<file path="config.mk">
export PLATFORM = ihp-sg13g2
export DESIGN_NAME = sd_image_arbiter
export DESIGN_NICKNAME = d
export VERILOG_FILES = /design/src/rtl/sd_image_arbiter.sv
export SDC_FILE = /design/constraint.sdc
export NUM_CORES = 1
export LEC_CHECK = 0
export CAP_MARGIN = 30
export CELL_PAD_IN_SITES_DETAIL_PLACEMENT = 1
export CELL_PAD_IN_SITES_GLOBAL_PLACEMENT = 1
export CORE_MARGIN = 25
export CORE_UTILIZATION = 43
export CTS_CLUSTER_DIAMETER = 100
export CTS_CLUSTER_SIZE = 7
export DETAILED_ROUTE_END_ITERATION = 7
export DONT_BUFFER_PORTS = 1
export PLACE_DENSITY = 0.85
export SLEW_MARGIN = 20
export SYNTH_ARGS = -nofsm -noshare
export SYNTH_HDL_FRONTEND = slang
export SYNTH_SLANG_ARGS = --single-unit
export TNS_END_PERCENT = 10
</file>
<file path="constraint.sdc">
create_clock -name clk_sys -period 1.23 [get_ports clk_sys]
set_input_delay 0.0615 -clock clk_sys [delete_from_list [all_inputs] [get_ports clk_sys]]
set_output_delay 0.0615 -clock clk_sys [all_outputs]
set_load 0.1 [all_outputs]
</file>
<file path="src/rtl/sd_image_arbiter.sv">
// ---------------------------------------------------------------------------
// sd_image_arbiter
//
// Multi-drive SD image arbiter between the user_io SD block-transfer port and
// up to eight disk controllers. One drive is granted at a time, chosen
// round-robin starting after the last drive served. The granted drive's LBA
// and read/write request are presented to user_io, and sector-buffer traffic
// is steered to and from that drive only. Each request has a timeout while
// waiting for sd_ack, and each drive receives one-cycle done/error pulses.
//
// Ports
//   clk_sys         system clock
//   reset_n         asynchronous active-low reset
//   drv_lba         per-drive LBA, drive i at [i*LBA_W +: LBA_W]
//   drv_rd/drv_wr   per-drive read/write request levels
//   drv_din         per-drive write-buffer byte, drive i at [i*8 +: 8]
//   drv_ack         per-drive transfer-active level (one-hot or zero)
//   drv_buff_wr     per-drive read-data strobe
//   drv_done        one-cycle pulse on successful completion
//   drv_err         one-cycle pulse on timeout
//   sd_lba          LBA presented to user_io
//   sd_rd/sd_wr     request per image slot to user_io
//   sd_ack          transfer active, from user_io
//   sd_buff_addr    byte index within sector (routed to drives externally)
//   sd_dout_strobe  read byte valid from user_io
//   sd_din          write byte to user_io
//   busy            high whenever a request is in flight
// ---------------------------------------------------------------------------
module sd_image_arbiter #(
   parameter int          NUM_DRIVES = 2,
   parameter int          LBA_W      = 32,
   parameter logic [23:0] TIMEOUT    = 24'd8_000_000
) (
   input  logic                          clk_sys,
   input  logic                          reset_n,
   input  logic [NUM_DRIVES*LBA_W-1:0]   drv_lba,
   input  logic [NUM_DRIVES-1:0]         drv_rd,
   input  logic [NUM_DRIVES-1:0]         drv_wr,
   input  logic [NUM_DRIVES*8-1:0]       drv_din,
   output logic [NUM_DRIVES-1:0]         drv_ack,
   output logic [NUM_DRIVES-1:0]         drv_buff_wr,
   output logic [NUM_DRIVES-1:0]         drv_done,
   output logic [NUM_DRIVES-1:0]         drv_err,
   output logic [LBA_W-1:0]              sd_lba,
   output logic [NUM_DRIVES-1:0]         sd_rd,
   output logic [NUM_DRIVES-1:0]         sd_wr,
   input  logic                          sd_ack,
   input  logic [8:0]                    sd_buff_addr,
   input  logic                          sd_dout_strobe,
   output logic [7:0]                    sd_din,
   output logic                          busy
);

   localparam int IDX_W = (NUM_DRIVES > 1) ? $clog2(NUM_DRIVES) : 1;

   localparam logic [1:0] ST_IDLE = 2'd0;
   localparam logic [1:0] ST_REQ  = 2'd1;
   localparam logic [1:0] ST_XFER = 2'd2;
   localparam logic [1:0] ST_DONE = 2'd3;

   logic [1:0]            state;
   logic [IDX_W-1:0]      grant;
   logic [IDX_W-1:0]      last;
   logic                  op_wr;
   logic [23:0]           tmo_cnt;

   logic [NUM_DRIVES-1:0] pending;
   logic [NUM_DRIVES-1:0] grant_oh;
   logic                  pick_vld;
   logic [IDX_W-1:0]      pick_idx;
   logic                  tmo_hit;
   logic                  in_req;
   logic                  in_xfer;

   // The sector byte address is consumed by the drives directly.
   logic                  unused_buff_addr;
   assign unused_buff_addr = ^sd_buff_addr;

   assign pending = drv_rd | drv_wr;

   // Round-robin pick: scan offsets last+1 .. last+NUM_DRIVES (mod N).
   // Walking the offsets from farthest to nearest lets the nearest pending
   // drive overwrite any earlier hit, so no early exit is needed.
   always_comb begin
      pick_vld = 1'b0;
      pick_idx = '0;
      for (int k = NUM_DRIVES; k >= 1; k--) begin
         if (pending[(int'(last) + k) % NUM_DRIVES]) begin
            pick_vld = 1'b1;
            pick_idx = IDX_W'((int'(last) + k) % NUM_DRIVES);
         end
      end
   end

   always_comb begin
      grant_oh = '0;
      for (int i = 0; i < NUM_DRIVES; i++) begin
         grant_oh[i] = (int'(grant) == i);
      end
   end

   // The counter holds the number of completed REQ cycles, so the request
   // stays up for exactly TIMEOUT cycles before being withdrawn.
   assign tmo_hit = (TIMEOUT != 24'd0) && (tmo_cnt == TIMEOUT - 24'd1);

   always_ff @(posedge clk_sys or negedge reset_n) begin
      if (!reset_n) begin
         state    <= ST_IDLE;
         grant    <= '0;
         last     <= IDX_W'(NUM_DRIVES - 1);
         op_wr    <= 1'b0;
         sd_lba   <= '0;
         tmo_cnt  <= '0;
         drv_done <= '0;
         drv_err  <= '0;
      end else begin
         drv_done <= '0;
         drv_err  <= '0;
         case (state)
            ST_IDLE: begin
               if (pick_vld) begin
                  grant   <= pick_idx;
                  op_wr   <= drv_wr[pick_idx];
                  sd_lba  <= drv_lba[int'(pick_idx)*LBA_W +: LBA_W];
                  tmo_cnt <= '0;
                  state   <= ST_REQ;
               end
            end
            ST_REQ: begin
               // An ack arriving on the timeout cycle still wins.
               if (sd_ack) begin
                  state <= ST_XFER;
               end else if (tmo_hit) begin
                  drv_err <= grant_oh;
                  last    <= grant;
                  state   <= ST_IDLE;
               end else if (tmo_cnt != 24'hFF_FFFF) begin
                  tmo_cnt <= tmo_cnt + 24'd1;
               end
            end
            ST_XFER: begin
               if (!sd_ack) begin
                  drv_done <= grant_oh;
                  state    <= ST_DONE;
               end
            end
            ST_DONE: begin
               last  <= grant;
               state <= ST_IDLE;
            end
            default: state <= ST_IDLE;
         endcase
      end
   end

   assign in_req  = (state == ST_REQ);
   assign in_xfer = (state == ST_XFER);

   assign sd_rd       = (in_req && !op_wr)          ? grant_oh : '0;
   assign sd_wr       = (in_req &&  op_wr)          ? grant_oh : '0;
   assign drv_ack     = in_xfer                     ? grant_oh : '0;
   // Zero-latency strobe steering; strobes outside XFER are dropped.
   assign drv_buff_wr = (in_xfer && sd_dout_strobe) ? grant_oh : '0;
   assign sd_din      = in_xfer ? drv_din[int'(grant)*8 +: 8] : 8'h00;
   assign busy        = (state != ST_IDLE);

endmodule

</file>
==> results_tabular.tex <==
\begin{tabular}{lr}
\hline
Metric & Value \\
\hline
\multicolumn{2}{l}{\textbf{Power and ir drop}} \\
\quad Power density relative to cell area & 1180 nW/um2 \\
\quad Largest vdd supply drop & 24400 uV \\
\quad Leakage & 341 nW \\
\multicolumn{2}{l}{\textbf{Global route}} \\
\quad Global routing Metal4 resource utilization & 0.0304 \\
\quad Global-route wire length before repair & 37.5 mm \\
\quad GR Layer Usage Metal2 & 0.331 \\
\quad Gr busiest metal & Metal2 \\
\quad Grt total ovfl & 0 \\
\quad Antenna violations before repair & 0 \\
\quad Vias in the first global route & 4245 \\
\quad Maximum number of pins on one net before global-route repair & 66 \\
\quad Routing usage on Metal3 & 0.132 \\
\quad All-layer global routing usage & 0.117 \\
\multicolumn{2}{l}{\textbf{Detailed routing}} \\
\quad DR vias & approximately 4700 \\
\quad Metal4 wirelength from detailed routing & around 4.2 mm \\
\quad DRC violation count after routing & 0 \\
\quad DR WL/cell & 44.8 um \\
\quad Number of search-and-repair iterations in the first detailed-routing pass & 5 \\
\quad DRC violation total after the first TritonRoute iteration & 584 \\
\quad Count of antenna-violating nets left after detailed routing & 0 \\
\quad Wire length on Metal2 & 14.9 mm \\
\quad Metal3 wire len & 9.13 mm \\
\quad Via-per-instance ratio & 7.40 \\
\quad Drt total wl & 28.3 mm \\
\multicolumn{2}{l}{\textbf{Synthesis}} \\
\quad Most instantiated library cell after synthesis & dfrbpq\_1 \\
\quad Summed instance area of the synthesized netlist & around 6500 um2 \\
\quad Top cell types by occurrence after synthesis & 65 x dfrbpq\_1, 59 x and2\_1, 46 x nand2\_1 \\
\quad Synthesized netlist cell count & 422 \\
\quad Share of Yosys cell area claimed by the top area cell type & 0.490 \\
\quad Syn\_nets & a little over 500 \\
\quad Number of flip-flops and latches in the synthesized netlist & 65 \\
\quad Largest cells by area after synthesis & dfrbpq\_1 49\%, and2\_1 8.2\%, o21ai\_1 5.7\%, a21oi\_1 5.2\%, nand2\_1 5.1\% \\
\quad Dominant synthesized flop cell & dfrbpq\_1 \\
\quad Synth Warn \# & 1 \\
\quad Post-synthesis cell type with the largest combined area & dfrbpq\_1 \\
\quad Synthesized area divided by synthesized cell count & about 15 um2 \\
\quad Synth cell types & 31 \\
\quad Post-synthesis sequential area ratio & 0.490 \\
\multicolumn{2}{l}{\textbf{STA}} \\
\quad Max-slew violation count & 0 \\
\quad Summed negative setup slack over all endpoints & -2.75 ns \\
\quad Final min period & 1.42 ns \\
\quad Worst Clk Skew & 0.0103 ns \\
\quad Slew @ Worst Pin & 0.478 ns \\
\quad Min setup slack post-route & -0.189 ns \\
\quad Worst hold slack & between 0.05 and 0.06 ns \\
\quad Achievable clock frequency & 0.705 GHz \\
\quad Number of setup violations in the final report & 32 \\
\quad Unrepaired setup endpoints after global routing & yes \\
\quad Max-fanout violation count & 2 \\
\quad Total count of hold-check failures in the final report & 0 \\
\quad Final clock period utilization by the worst path & 1.15 \\
\quad Slew Limit Headroom & 0.809 \\
\multicolumn{2}{l}{\textbf{Setup path}} \\
\quad Endpoint arrival time on the critical path & 1.64 ns \\
\quad Required time of the worst setup path & 1.45 ns \\
\quad Largest fanout on the critical path & 6 \\
\quad Startpoint kind of the worst setup timing path & flip-flop \\
\quad Worst Setup SP & tmo\_cnt[3]\$\_DFFE\_PN0P\_ \\
\quad Category of the critical setup timing path & reg2reg \\
\quad Kind of capture point of the worst setup path & flip-flop \\
\quad R2R Path Start & tmo\_cnt[3]\$\_DFFE\_PN0P\_ \\
\multicolumn{2}{l}{\textbf{Place}} \\
\quad \# port buffers & 0 \\
\quad Worst-case setup slack after placement & -0.0433 ns \\
\quad Area after detailed placement & approximately 7300 um2 \\
\quad Global placer's final weighted congestion & 0.621 \\
\quad Placed wire-length estimate after detailed placement & 14.1 mm \\
\multicolumn{2}{l}{\textbf{Die}} \\
\quad Die Footprint & about 30000 um2 \\
\quad Count of boundary I/O pins & 150 \\
\quad Number of well taps & 0 \\
\quad Starting density of the core & 0.439 \\
\quad Chip width & 173 um \\
\quad Standard cell core area & 14800 um2 \\
\quad Num rows & 32 \\
\quad Height of the chip & about 170 um \\
\multicolumn{2}{l}{\textbf{Final layout}} \\
\quad Fillers & around 960 \\
\quad Area Growth Syn to Fin & 46.1\% \\
\quad Number of nets in the layout & approximately 700 \\
\quad Final standard cell area without fillers & 9500 um2 \\
\quad Area taken by flip-flops and latches & 3220 um2 \\
\quad Share of post-route cells with drive strength above 1 & 0.182 \\
\quad \# diodes & 0 \\
\quad Util after Layout & 0.642 \\
\quad Combined area of the multi-input logic cells & 3060 um2 \\
\multicolumn{2}{l}{\textbf{Clocking}} \\
\quad Clock latency at the later pin of the worst-skew pair & 0.35 ns \\
\quad Clock net sink count & 65 \\
\quad Clock buffers created by TritonCTS & 17 \\
\quad CTS H-Tree Depth & 4 \\
\quad Root cell of the clock tree & buf\_4 \\
\quad Clock transition at the registers of the reported paths & 0.04 ns \\
\quad CTS tree & done \\
\quad Buffer levels on the longest clock path & 2 \\
\multicolumn{2}{l}{\textbf{Run status}} \\
\quad Result of the run & complete, but fails checks \\
\quad Failing checks & fanout limit, setup timing \\
\multicolumn{2}{l}{\textbf{Run}} \\
\quad Number of violations of the max-capacitance limit & 0 \\
\multicolumn{2}{l}{\textbf{Hold path}} \\
\quad Class of the most critical hold timing path & in2reg \\
\quad Hold path startpoint & drv\_rd[0] \\
\hline
\end{tabular}
==> sequential cells by signal, indices dropped and copies added (netlist names) <==
register  cells
state         2
tmo_cnt      24
last          1
drv_done      2
grant         1
op_wr         1
sd_lba       32
drv_err       2
==> worst max-delay path, stage by stage (launching register included) <==
cell,delay (ns)
dfrbpq_1,0.20
and4_2,0.22
nand4_1,0.12
buf_4,0.13
nor3_2,0.17
buf_2,0.13
nand4_1,0.15
mux2_1,0.17
==> final cells by class <==
class	count	area share
Sequential cell	65	0.339
Multi-Input combinational cell	306	0.322
Timing Repair Buffer	206	0.275
Clock buffer	17	0.0413
Inverter	23	0.0141
Clock inverter	15	0.00860
==> cells in the final DEF (no fill, tap or decap), drive strengths merged, types with 9 or more instances in the layout <==
| cell | n |
|---|---|
| nor2 | 26 |
| nand2 | 47 |
| nand3 | 9 |
| a22oi | 10 |
| o21ai | 41 |
| nand4 | 15 |
| and2 | 59 |
| a21oi | 37 |
| nor3 | 12 |
| dfrbpq | 65 |
| buf | 154 |
| dlygate4sd3 | 69 |
| mux2 | 16 |
| inv | 38 |
==> power breakdown <==
group	total [mW]	switching [mW]	internal, mW
sequential	4.06	0.331	3.73
combinational	5.34	3.96	1.38
clock	1.82	0.795	1.02
==> kinds of logic after synthesis <==
logic type,Yosys count,synth area share
AND/OR/NAND/NOR,192,0.266
AO/OA/AOI/OAI,98,0.146
flip-flops,65,0.490
buffers and inverters,51,0.0536
multiplexers,16,0.0447
==> metal layers <==
layer | vias up | part of all wire
Metal4 | 10 | 0.15
Metal3 | 398 | 0.32
Metal2 | 2361 | 0.53
Metal5 | - | 0.0022
Metal1 | 1907 | -
==> final timing paths <==
kind / cells after the start / end / slack [ns]
max in group asynchronous: 2 / sd_lba[7]$_DFFE_PN0P_ / 0.77
min in group asynchronous: 2 / grant$_DFFE_PN0P_ / 0.41
worst min-delay path: 4 / op_wr$_DFFE_PN0P_ / 0.06
worst min register to register: 2 / sd_lba[28]$_DFFE_PN0P_ / 0.30
worst max register to register: 7 / tmo_cnt[20]$_DFFE_PN0P_ / -0.19
worst max-delay path: 7 / tmo_cnt[20]$_DFFE_PN0P_ / -0.19
==> per-stage QoR <==
step | total power [mW] | std cells
finish | 11.2 | 632
global route | 11.6 | 632
CTS | 10.4 | 611
floorplan | 7.28 | 422
global placement | 8.29 | 503
detailed placement | 8.46 | 503
==> what timing repair did <==
action                     in CTS  in global routing
pin swaps                      10                 33
setup buffers                   8                 20
setup endpoints to repair      32                 77
resized for setup              22                 56
cloned                          0                  0
hold buffers                   68                  2
hold endpoints to repair      102                 65
(Power assumes the default switching activity.)
